### config.mk
export PLATFORM = asap7
export DESIGN_NAME = stack_ctrl
export DESIGN_NICKNAME = d
export VERILOG_FILES = /design/src/rtl/stack_ctrl.sv
export SDC_FILE = /design/constraint.sdc
export NUM_CORES = 1
export LEC_CHECK = 0
export ABC_AREA = 0
export BUFFER_PORTS_ARGS = -buffer_cell BUFx4_ASAP7_75t_R
export CORE_UTILIZATION = 42
export CORNER = TC
export CTS_BUF_LIST = BUFx2_ASAP7_75t_R BUFx4_ASAP7_75t_R BUFx8_ASAP7_75t_R
export DETAILED_ROUTE_END_ITERATION = 10
export MAX_ROUTING_LAYER = M5
export PLACE_DENSITY = 0.73
export SYNTH_ARGS = -nofsm -noshare
export SYNTH_HDL_FRONTEND = slang
export SYNTH_SLANG_ARGS = --single-unit
### constraint.sdc
# times in ps, capacitances in fF
create_clock -name clk -period 260 [get_ports clk]
set_input_delay 13 -clock clk [delete_from_list [all_inputs] [get_ports clk]]
set_output_delay 13 -clock clk [all_outputs]
set_load 2 [all_outputs]
### src/rtl/stack_ctrl.sv
//------------------------------------------------------------------------------
// stack_ctrl : operand-stack sequencer driving a single-port synchronous RAM.
// Revision   : 1.0
//------------------------------------------------------------------------------
`default_nettype none

module stack_ctrl #(
  parameter int DATA_SIZE  = 11,
  parameter int DEPTH_LOG2 = 4
) (
  input  logic                  clk,
  input  logic                  rst,
  input  logic                  req_valid,
  input  logic                  req_op,
  input  logic [DATA_SIZE-1:0]  req_data,
  output logic                  req_ready,
  output logic                  rsp_valid,
  output logic [DATA_SIZE-1:0]  rsp_data,
  output logic [DEPTH_LOG2-1:0] mem_addr,
  output logic                  mem_we,
  output logic [DATA_SIZE-1:0]  mem_wdata,
  input  logic [DATA_SIZE-1:0]  mem_rdata,
  output logic [DEPTH_LOG2:0]   count,
  output logic                  full,
  output logic                  empty,
  output logic                  err,
  input  logic                  clr_err
);

  localparam logic [DEPTH_LOG2:0]   C_DEPTH  = {1'b1, {DEPTH_LOG2{1'b0}}};
  localparam logic [DEPTH_LOG2:0]   C_ONE    = {{DEPTH_LOG2{1'b0}}, 1'b1};
  localparam logic [DEPTH_LOG2-1:0] C_ONE_A  = {{(DEPTH_LOG2-1){1'b0}}, 1'b1};

  typedef enum logic [1:0] {
    S_IDLE  = 2'd0,
    S_WRITE = 2'd1,
    S_READ  = 2'd2,
    S_RESP  = 2'd3
  } state_t;

  state_t                 state_q;
  logic [DEPTH_LOG2:0]    count_q;
  logic                   err_q;
  logic                   err_d;
  logic                   rsp_valid_q;
  logic [DATA_SIZE-1:0]   rsp_data_q;
  logic [DATA_SIZE-1:0]   data_q;

  logic                   w_full;
  logic                   w_empty;
  logic                   w_accept;
  logic                   w_err_set;
  logic [DEPTH_LOG2-1:0]  w_rd_addr;

  assign w_full    = (count_q == C_DEPTH);
  assign w_empty   = (count_q == '0);
  assign w_accept  = req_valid && (state_q == S_IDLE);
  assign w_err_set = w_accept && (req_op ? w_empty : w_full);
  // Error set takes priority over a simultaneous clear.
  assign err_d     = (err_q && !clr_err) || w_err_set;
  assign w_rd_addr = count_q[DEPTH_LOG2-1:0] - C_ONE_A;

  always_ff @(posedge clk) begin
    if (!rst) begin
      state_q     <= S_IDLE;
      count_q     <= '0;
      err_q       <= 1'b0;
      rsp_valid_q <= 1'b0;
      rsp_data_q  <= '0;
      data_q      <= '0;
    end else begin
      rsp_valid_q <= 1'b0;
      err_q       <= err_d;
      case (state_q)
        S_IDLE: begin
          if (req_valid) begin
            data_q <= req_data;
            if (!req_op) begin
              if (!w_full) state_q <= S_WRITE;
            end else if (w_empty) begin
              rsp_data_q  <= '0;
              rsp_valid_q <= 1'b1;
            end else begin
              state_q <= S_READ;
            end
          end
        end
        S_WRITE: begin
          count_q <= count_q + C_ONE;
          state_q <= S_IDLE;
        end
        S_READ: begin
          count_q <= count_q - C_ONE;
          state_q <= S_RESP;
        end
        S_RESP: begin
          rsp_data_q  <= mem_rdata;
          rsp_valid_q <= 1'b1;
          state_q     <= S_IDLE;
        end
        default: state_q <= S_IDLE;
      endcase
    end
  end

  assign req_ready = (state_q == S_IDLE) && rst;
  assign mem_we    = (state_q == S_WRITE) && rst;
  assign mem_addr  = (state_q == S_WRITE) ? count_q[DEPTH_LOG2-1:0] : w_rd_addr;
  assign mem_wdata = data_q;
  assign rsp_valid = rsp_valid_q;
  assign rsp_data  = rsp_data_q;
  assign count     = count_q;
  assign full      = w_full;
  assign empty     = w_empty;
  assign err       = err_q;

endmodule

`default_nettype wire

Word-level counts from Yosys, hierarchy flattened
Index checks and enable logic that the tools add are counted.

storage, ports and cells
  bits in registers = 31
  output and inout bits = 37
  logic and storage cells = 49
  input port bits = 27

cells by class
  eq/ne operators = 9
  muxes and demuxes = 16
  add/subtract/negate cells = 3
  reduce and logical (&&, ||, !) cells = 15

operators with widths
  operator                                              count
  2-to-1 mux 11 bit                                     3
  one-hot mux 11 bit (2 select lines)                   1
  one-hot mux 5 bit (2 select lines)                    1
  2-to-1 mux 2 bit                                      4
  inequality test 2 bit (second input constant)         3
  inequality test 3 bit (second input constant)         2
  one-hot mux 2 bit (3 select lines)                    1
  adder 5 x 1 -> 5 bit (second input constant)          1
  equality test 5 bit (second input constant)           1
  logical AND 1 bit                                     5
  zero test 5 bit                                       1
  subtractor 5 x 1 -> 5 bit (second input constant)     1
  equality test 2 bit (second input constant)           2
  2-to-1 mux 1 bit                                      4
  2-to-1 mux 4 bit                                      1
  AND reduction 4 bit                                   1
  nonzero test 2 bit                                    2
  subtractor 4 x 1 -> 4 bit (second input constant)     1
  AND reduction 3 bit                                   1
  equality test 2 x 1 -> 1 bit (second input constant)  1
  zero test 2 bit                                       1
  one-hot mux 1 bit (2 select lines)                    1
  AND reduction 2 bit                                   1
  OR reduction 2 bit                                    1
  other kinds (2)                                       2

Logic depth before layout (Yosys ltp)
Gate-level depths: netlist of the first run.

  depth in word-level cells = 5
  depth in mapped cells = 7
  gate-level depth less buffers = 7

Worst setup path after synthesis of the first run
Ideal clock, no wire load.

  kind = register to register
  start point = register state_q[0]
  end point = register count_q[4], in the netlist count[4]
  required time = 240.5 ps
  setup time = 19.5 ps
  stages on the path, launching flop included = 8
  path slack = -11.3 ps
  arrival = 251.8 ps
  path buffers = 1
  clock period less this slack = 271.3 ps
  path through = DFFHQNx1 > BUFx2 > AND2x2 > FAx1 > INVx1 > OR5x1 > NAND2x1 > AO21x1

on the way
  word-level cells in the longest chain between the ends = 2
  elaborated cells between the ends (all ways) = 4
  classes of those cells = 2 x eq/ne; 1 x mux; 1 x reduce/logical

RTL lines
  item                                                                             RTL line  text
  start: declaration                                                               41        state_t state_q;
  start signal: assignment                                                         65        state_q <= S_IDLE;
  start signal: assignment                                                         79        if (!w_full) state_q <= S_WRITE;
  start signal: assignment                                                         84        state_q <= S_READ;
  equality test 2 bit / equality test 2 x 1 -> 1 bit (equally long branches)       74        case (state_q)
  one-hot mux 5 bit (2 select lines) / nonzero test 2 bit (equally long branches)  --
  end signal: assignment                                                           89        count_q <= count_q + C_ONE;
  end signal: assignment                                                           93        count_q <= count_q - C_ONE;
  end: declaration                                                                 42        logic [DEPTH_LOG2:0] count_q;

Several ways; a longest one is shown, not always the timed one.
A chain may end at the register's enable or synchronous reset.

Worst setup path in the final report of the first run
Ends and elaborated chain as after synthesis.

==> results of run 1 <==
==> per-layer routing <==
layer  vias up  share of wire [%]  GRT usage (%)
M7           -                  0              -
M4          40                7.9           2.47
M5           0                6.1           3.55
M6           0                  0              -
M1         765                  -              -
M2         959                 42           16.0
M3         116                 44           13.3
==> power breakdown <==
group / total, mW / switching (mW) / internal (mW)
logic: 0.237 / 0.0976 / 0.140
clock network: 0.0767 / 0.0487 / 0.0281
registers: 0.170 / 0.00655 / 0.163
==> worst reg2reg max path: cells and delay by family (launching register included) <==
family | cells | stage delay [ps]
AO/OA/AOI/OAI | 1 | 21
adder cells (fa/ha/maj) | 1 | 30
AND/OR/NAND/NOR | 3 | 91
flip-flops | 1 | 59
buffers and inverters | 3 | 59
==> Yosys cell counts (3+ instances only) <==
| cell type | n |
|---|---|
| OA211x2 | 16 |
| NAND2x1 | 4 |
| AO21x1 | 3 |
| BUFx2 | 8 |
| OA21x2 | 14 |
| AND4x1 | 3 |
| OR5x1 | 4 |
| BUFx6f | 3 |
| OR2x2 | 12 |
| AND2x2 | 15 |
| INVx1 | 34 |
| AND3x1 | 19 |
| DFFHQNx1 | 31 |
| XNOR2x2 | 7 |
==> cell usage in the layout (no fill, tap or decap), types with 4 or more instances in the layout <==
| master | instances |
|---|---|
| OR2x2 | 12 |
| OA21x2 | 14 |
| OR5x1 | 4 |
| AND2x2 | 14 |
| XNOR2x2 | 7 |
| BUFx4 | 61 |
| OA211x2 | 16 |
| BUFx2 | 8 |
| INVx1 | 33 |
| BUFx3 | 24 |
| DFFHQNx1 | 30 |
| AND3x1 | 18 |
==> layout make-up <==
type	instances	area (µm²)
clock buffers	7	0.510
clock inverters	1	0.0583
fillers	287	20.4
inverters	36	1.65
multi-input cells	106	11.5
flip-flops and latches	31	9.05
well taps	54	1.57
repair buffers	89	8.81
==> state kept, by name (all words and copies together) (netlist names) <==
name and count:
mem_wdata 11, err 1, rsp_data 11, state_q 2, count 5, rsp_valid 1
==> repair_timing <==
item | CTS | global route
setup endpoints to repair | 4 | 3
gates cloned | 0 | 0
hold buffers | 1 | 0
pin swaps | 1 | 3
hold endpoints to repair | 1 | 0
setup buffers | 8 | 7
resized for setup | 9 | 4
==> worst max path at each step <==
stage,from,cells after the start,slack (ps),to
3_5_place_dp,state_q[1],7,26,count[4]
2_1_floorplan,state_q[0],7,2,count[4]
3_3_place_gp,count[2],4,27,rsp_data[9]
6_report,state_q[0],8,1,count[4]
5_1_grt,state_q[0],8,-8,count[4]
4_1_cts,state_q[0],6,0.1,mem_addr[2]
==> logic make-up after synthesis <==
logic type | share of synthesized area [%]
AOI/OAI and AO/OA | 16.0
xor gates and xnor gates | 4.88
adders and majority gates | 0.888
buffers and inverters | 11.8
DFF | 39.3
and+or+nand+nor | 27.1
==> through the flow <==
| step | instances | cell area [µm²] | setup TNS [ps] | worst slack [ps] |
|---|---|---|---|---|
| after floorplan | 185 | 23.0 | 0 | 2.03 |
| after global placement | 300 | 30.8 | 0 | 27.3 |
| after detailed placement | 300 | 30.8 | 0 | 26.5 |
| after CTS | 317 | 32.4 | 0 | 0.109 |
| after global routing | 324 | 33.1 | -13.3 | -7.57 |
| final | 324 | 33.1 | 0 | 1.44 |
==> metrics, run 1 <==
Clock Skews 3.68 ps; Final Hold Violating Endpoints 0; synth top area cells DFFHQNx1, OA211x2, AND3x1, INVx1, OA21x2; area of the core 53.5 µm²; root buffer selected by CTS BUFx2; M4 wire length 40 µm; Die X-Extent 9.40 µm; startpoint of the worst register-to-register path state_q[0]; Yosys warnings 1; portion of synthesized cell area occupied by the leading cell type 39.3%; Worst R2R Path Depth 8; Via density 5.80; Hold Path Depth 3; dominant synthesized flop cell DFFHQNx1; delay of the slowest cell on the worst path 59 ps; cell chain of the critical path BUFx3 -> BUFx3 -> AND2x2 -> FAx1 -> INVx1 -> OR5x1 -> AND4x1 -> AO21x1; IO Count 64; height of the chip 9.40 µm; final number of setup-violating endpoints 0; number of violations reported at the end of detailed-routing iteration 0 49; Synth Area per Inst 0.124 µm²; vias in the first global route 1759; number of routed nets with antenna violations 0; Total Wirelength 506 µm; unrepaired setup endpoints after global routing yes; Clk pin slew, worst setup/hold paths 31 ps; post-detailed-route DRC marker count 0; worst slack on hold paths 6.95 ps; cell area power density 14600 nW/µm²; detailed-routing wirelength on M2 210 µm; CTS Buffer Depth 2; type of the worst min-delay path in -> reg; worst reg2reg endpoint count[4]; WL per Instance 1.56 µm; DR WL M3 223 µm; headroom to the max-slew limit 77.7%; max-slew violation total from the final report 0; relative area change from synthesis to final layout 44.1%; number of buffer and inverter instances along the worst setup path 3; net count of the finished layout 297; Final Cycle Share 99.4%; number of buffers added on ports 63; Row Count 27; Initial Util 42.9%; maximum fanout along the worst path 3; Setup CP Type reg -> reg; share of synthesized area occupied by flip-flops and latches 39.3%; count of mapped cells out of synthesis 185; Tmin final 259 ps; Data required, critical path 312 ps; crit path DAT 310 ps; transition time of the tightest slew-check pin 71.5 ps; total nets after synthesis 213; pin count of the biggest net entering global routing 35; setup slack, reg-to-reg 1 ps; wire length of the first global-routing pass 803 µm; synthesized cell area 23.0 µm²; FF+latch count, synth 31; total power 0.484 mW; share of post-route cells with drive strength above 1 62.6%; status finished, final reports clean; number of maximum-capacitance violations 0; Largest delay share family, worst path simple AND/OR/NAND/NOR gates; GRT Util Overall 9.38%; source of the worst hold timing path mem_rdata[4]; leakage power summed over all cells 36.1 nW; destination of the worst hold path rsp_data[4]; most common cell type on the critical path BUFx3; HPWL after detailed placement 360 µm; slowest cell on the critical path DFFHQNx1; Inserted Clock Buffers 5; final weighted congestion of routability-driven global placement 0.559; Async S/R FF share, synth 0%; worst skew pair latency 50 ps; Total Die Area 88.3 µm²; timing-limited maximum frequency 3870 MHz; overall via count from detail_route 1880; number of clock sinks 31; Overflow after GRT 0; Pre-antenna DRT Iters 2; Distinct cells, synth 23; final core occ 61.9%; cell type with the highest aggregate area in the netlist DFFHQNx1; H-tree levels 2; TritonCTS clock tree built; kind of capture point of the worst setup path flip-flop; kind of start point of the critical path flip-flop; worst-case vdd ir drop 3.43 mV; # diodes 0
Power figures use the tool's default switching activity.
==> run 2, diff against run 1 <==
SETUP_SLACK_MARGIN = 15.0   (was not set)
==> metrics, run 2 (synthesized netlist as in run 1, its figures left out) <==
status finished, final reports clean; post-detailed-route DRC marker count 0 (unchanged); CTS Buffer Depth 2 (unchanged); kind of capture point of the worst setup path flip-flop; worst skew pair latency 50 ps (about the same); vias in the first global route 1737 (-1.3%); source of the worst hold timing path mem_rdata[7]; Via density 5.81 (+0.16%); detailed-routing wirelength on M2 198 µm (-5.7%); TritonCTS clock tree built; most common cell after layout, fill and taps aside BUFx4; area of the core 53.5 µm² (unchanged); number of violations reported at the end of detailed-routing iteration 0 30 (-39%); headroom to the max-slew limit 77.2% (-0.43 points); DR WL M3 227 µm (+1.8%); WL per Instance 1.57 µm (+0.79%); number of buffers added on ports 63 (unchanged); overall via count from detail_route 1883 (+0.16%); Final Hold Violating Endpoints 0 (unchanged); worst-case vdd ir drop 4.01 mV (+17%); number of routed nets with antenna violations 0 (unchanged); worst-case setup slack after placement 18.4 ps (-8.05 ps); pin count of the biggest net entering global routing 35 (unchanged); relative area change from synthesis to final layout 45.6%; number of maximum-capacitance violations 0 (unchanged); Clock Skews 3.89 ps (+0.209 ps); Hold Path Depth 3 (unchanged); Fin Setup TNS 0 ps (unchanged); number of clock sinks 31 (unchanged); worst reg2reg endpoint count[4]; share of post-route cells with drive strength above 1 63.0% (+0.37 points); Inserted Clock Buffers 5 (unchanged); kind of start point of the critical path flip-flop; Clk pin slew, worst setup/hold paths 29 ps (-2 ps); max-slew violation total from the final report 0 (unchanged); destination of the worst hold path rsp_data[7]; final weighted congestion of routability-driven global placement 0.574 (+2.7%); Tmin final 248 ps (-10.1 ps); maximum fanout along the worst path 5 (+2); final core occ 62.5% (+0.65 points); Data required, critical path 311 ps (about the same); commonest non-fill, non-tap cells in the layout BUFx4, INVx1, DFFHQNx1; H-tree levels 2 (unchanged); GRT Util Overall 9.46% (+0.079 points); startpoint of the worst register-to-register path state_q[0]; crit path DAT 300 ps (-11 ps); Total Wirelength 510 µm (+0.79%); wire length of the first global-routing pass 797 µm (-0.75%); Row Count 27 (unchanged); M4 wire length 56 µm (+40%); cell area power density 14900 nW/µm² (+2.1%); final number of setup-violating endpoints 0 (unchanged); leakage power summed over all cells 36.9 nW (+2.3%); transition time of the tightest slew-check pin 72.8 ps (+1.38 ps); unrepaired setup endpoints after global routing yes; IO Count 64 (unchanged); height of the chip 9.40 µm (unchanged); timing-limited maximum frequency 4020 MHz (+4.1%); Die X-Extent 9.40 µm (unchanged); Setup CP Type reg -> reg; HPWL after detailed placement 368 µm (+2.3%); Total Die Area 88.3 µm² (unchanged); net count of the finished layout 297 (unchanged); Worst R2R Path Depth 7 (-1); root buffer selected by CTS BUFx2; # diodes 0 (unchanged); Initial Util 42.9% (unchanged); type of the worst min-delay path in -> reg; setup slack, reg-to-reg 12 ps (+10 ps); setup ws final 11.5 ps (+10.1 ps); Final Cycle Share 95.6% (-3.9 points); Overflow after GRT 0 (unchanged); Pre-antenna DRT Iters 2 (unchanged)
==> run 2: layout make-up <==
cell class / instances / area [µm²]
sequential: 31 / 9.04
clock inverter: 1 / 0.0583
multi-input combinational: 106 / 11.5
timing repair buffer: 89 / 9.11
inverter: 36 / 1.65
clock buffer: 7 / 0.510
fill: 285 / 20.1
tap: 54 / 1.57
==> run 2: worst max-delay path by stage <==
stage	startpoint	end	slack [ps]	depth (start not counted)
final	state_q[0]	count[4]	12	7
after global routing	count[0]	mem_addr[2]	5	5
after CTS	state_q[1]	mem_addr[2]	11	5
after detailed placement	state_q[0]	count[4]	18	6
after global placement	state_q[0]	count[4]	23	6
after floorplan	state_q[0]	count[4]	5	7
==> run 2: worst max-delay path, stage by stage (launching register included) <==
cell      delay (ps)
DFFHQNx1          61
BUFx3             28
AND2x4            20
FAx1              29
INVx1             18
OR5x1             50
AND4x1            22
AO21x1            21
==> run 2: metal layers <==
metal	GRT usage (%)	share of wire, %
M5	3.26	5.5
M3	13.4	45
M7	-	0
M4	3.49	11
M6	-	0
M2	15.6	39
==> run 2: timing repair <==
| item | CTS | global route |
|---|---|---|
| pin swaps | 5 | 3 |
| endpoints found under the setup margin | 5 | 9 |
| setup buffers | 13 | 3 |
| gates resized for setup | 16 | 4 |
| hold buffers | 1 | 0 |
| hold endpoints to repair | 1 | 0 |
==> run 2: report_power, final <==
part	total [mW]	leakage, nW	switching, mW	internal [mW]
registers	0.170	6.90	0.00653	0.163
clock network	0.0747	0.529	0.0467	0.0280
logic	0.255	29.5	0.102	0.152
==> run 2: through the flow <==
stage               std cells  cell area, µm²  total power [mW]  hold WS [ps]
global placement          299            30.8             0.383          53.9
global route              324            33.5             0.515          3.23
floorplan                 185            23.1             0.312          30.0
finish                    324            33.5             0.499          7.94
detailed placement        299            30.8             0.383          53.9
CTS                       321            33.1             0.492          6.48
==> run 3, diff against run 2 <==
clock period = 200 ps   (was 260 ps; I/O delays follow)
==> metrics, run 3 (synthesized netlist as in run 1, its figures left out) <==
status complete, but fails checks; failing checks setup timing; root buffer selected by CTS BUFx2; HPWL after detailed placement 364 µm (-1.1%); IO Count 64 (unchanged); setup ws final -47.2 ps (-58.7 ps); Fin Setup TNS -1074 ps (-1074 ps); worst skew pair latency 50 ps (about the same); Largest delay share family, worst path flip-flops; kind of start point of the critical path flip-flop; Row Count 27 (unchanged); Initial Util 42.9% (unchanged); crit path DAT 237 ps (-62 ps); CTS Buffer Depth 2 (unchanged); final instance count without filler cells 344 (+6.2%); number of routed nets with antenna violations 0 (unchanged); transition time of the tightest slew-check pin 60.8 ps (-12.0 ps); Data required, critical path 190 ps (-121 ps); Final Cycle Share 124%; Via density 5.75 (-1.0%); Inserted Clock Buffers 5 (unchanged); number of buffer and inverter instances along the worst setup path 2 (unchanged); Worst R2R Path Depth 8 (+1); Die X-Extent 9.40 µm (unchanged); Total Wirelength 569 µm (+12%); cell chain of the critical path BUFx3 -> AND3x4 -> AND2x4 -> XNOR2x2 -> BUFx6f; Clk pin slew, worst setup/hold paths 31 ps (+3 ps); height of the chip 9.40 µm (unchanged); final core occ 69.4% (+6.9 points); instance count on the critical path 5 (-2); cell area power density 20300 nW/µm² (+36%); unrepaired setup endpoints after global routing yes; GRT Util Overall 10.4% (+0.96 points); number of buffers added on ports 63 (unchanged); final weighted congestion of routability-driven global placement 0.559 (-2.7%); Total Die Area 88.3 µm² (unchanged); H-tree levels 2 (unchanged); number of violations reported at the end of detailed-routing iteration 0 21 (-30%); total power 0.755 mW (+51%); delay of the slowest cell on the worst path 59 ps (about the same); worst-case vdd ir drop 5.33 mV (+33%); area of the core 53.5 µm² (unchanged); commonest non-fill, non-tap cells in the layout BUFx4, DFFHQNx1, INVx1; Clock Skews 4.09 ps (+0.207 ps); vias in the first global route 1891 (+8.9%); share of post-route cells with drive strength above 1 67.9% (+5.0 points); relative area change from synthesis to final layout 61.7%; pin count of the biggest net entering global routing 35 (unchanged); net count of the finished layout 318 (+7.1%); max-slew violation total from the final report 0 (unchanged); # diodes 0 (unchanged); Filler Cell Count 262 (-8.1%); kind of capture point of the worst setup path output port; Final Hold Violating Endpoints 0 (unchanged); maximum fanout along the worst path 2 (-3); Hold Path Depth 3 (unchanged); slowest cell on the critical path DFFHQNx1; Overflow after GRT 0 (unchanged); overall via count from detail_route 1979 (+5.1%); Tmin final 247 ps; type of the worst min-delay path in -> reg; leakage power summed over all cells 44.7 nW (+21%); TritonCTS clock tree built; most common cell after layout, fill and taps aside BUFx4; number of clock sinks 31 (unchanged); WL per Instance 1.65 µm (+5.1%); timing-limited maximum frequency 4050 MHz; wire length of the first global-routing pass 893 µm (+12%); number of maximum-capacitance violations 0 (unchanged); final number of setup-violating endpoints 41 (+41); Pre-antenna DRT Iters 3 (+1); headroom to the max-slew limit 81.0% (+3.7 points); Placed Cells 310 (+3.7%); post-detailed-route DRC marker count 0 (unchanged); Setup CP Type reg -> out
[run 3: path summary, 6_finish.rpt]
kind / from / endpoint / slack [ps]
worst max register to register: count[0] / count[4] / -45
worst max-delay path: count[0] / mem_addr[3] / -47
worst min register to register: mem_wdata[6] / mem_wdata[6] / 75
worst min-delay path: mem_rdata[0] / rsp_data[0] / 2
[run 3: timing repair]
action,in CTS,in global routing
endpoints found under the hold margin,1,0
gates resized for setup,59,8
setup buffers,20,3
endpoints found under the setup margin,44,44
pin swaps,33,28
cloned,3,0
hold buffers,1,0
[run 3: worst reg2reg max path, stage delays in order (launching register included)]
cell,delay [ps]
DFFHQNx1,59
BUFx3,22
INVx3,8
BUFx6f,17
FAx1,30
INVx1,18
OR5x1,46
NAND2x1,14
AO21x1,19
[run 3: layout make-up]
| cell class | count | area [µm²] | area share [%] |
|---|---|---|---|
| sequential | 31 | 9.04 | 24.3 |
| tap | 54 | 1.57 | 4.24 |
| clock buffer | 6 | 0.539 | 1.45 |
| multi-input combinational | 107 | 12.1 | 32.4 |
| timing repair buffer | 109 | 12.2 | 32.7 |
| inverter | 36 | 1.75 | 4.71 |
| clock inverter | 1 | 0.0583 | 0.157 |
[run 3: per-stage QoR]
stage / instance area [µm²] / hold slack (ps) / setup WS, ps
final: 37.2 / 2.46 / -47.2
after global routing: 37.2 / 0.546 / -54.7
after CTS: 36.6 / 1.77 / -43.8
after detailed placement: 31.9 / 52.0 / -33.3
after global placement: 31.9 / 51.2 / -30.7
after floorplan: 23.1 / 27.0 / -55.3
[run 3: report_power, final]
part	internal, mW	switching (mW)	leakage (nW)
combinational	0.266	0.163	37.2
sequential	0.212	0.00783	6.90
clock	0.0434	0.0617	0.631
[run 3: per-layer routing]
metal	wire length, µm	global-route usage [%]	vias to the layer above
M7	0	-	-
M6	0	-	0
M5	33	3.46	0
M4	50	2.70	35
M3	260	15.2	134
M2	224	17.8	1004
M1	-	-	806
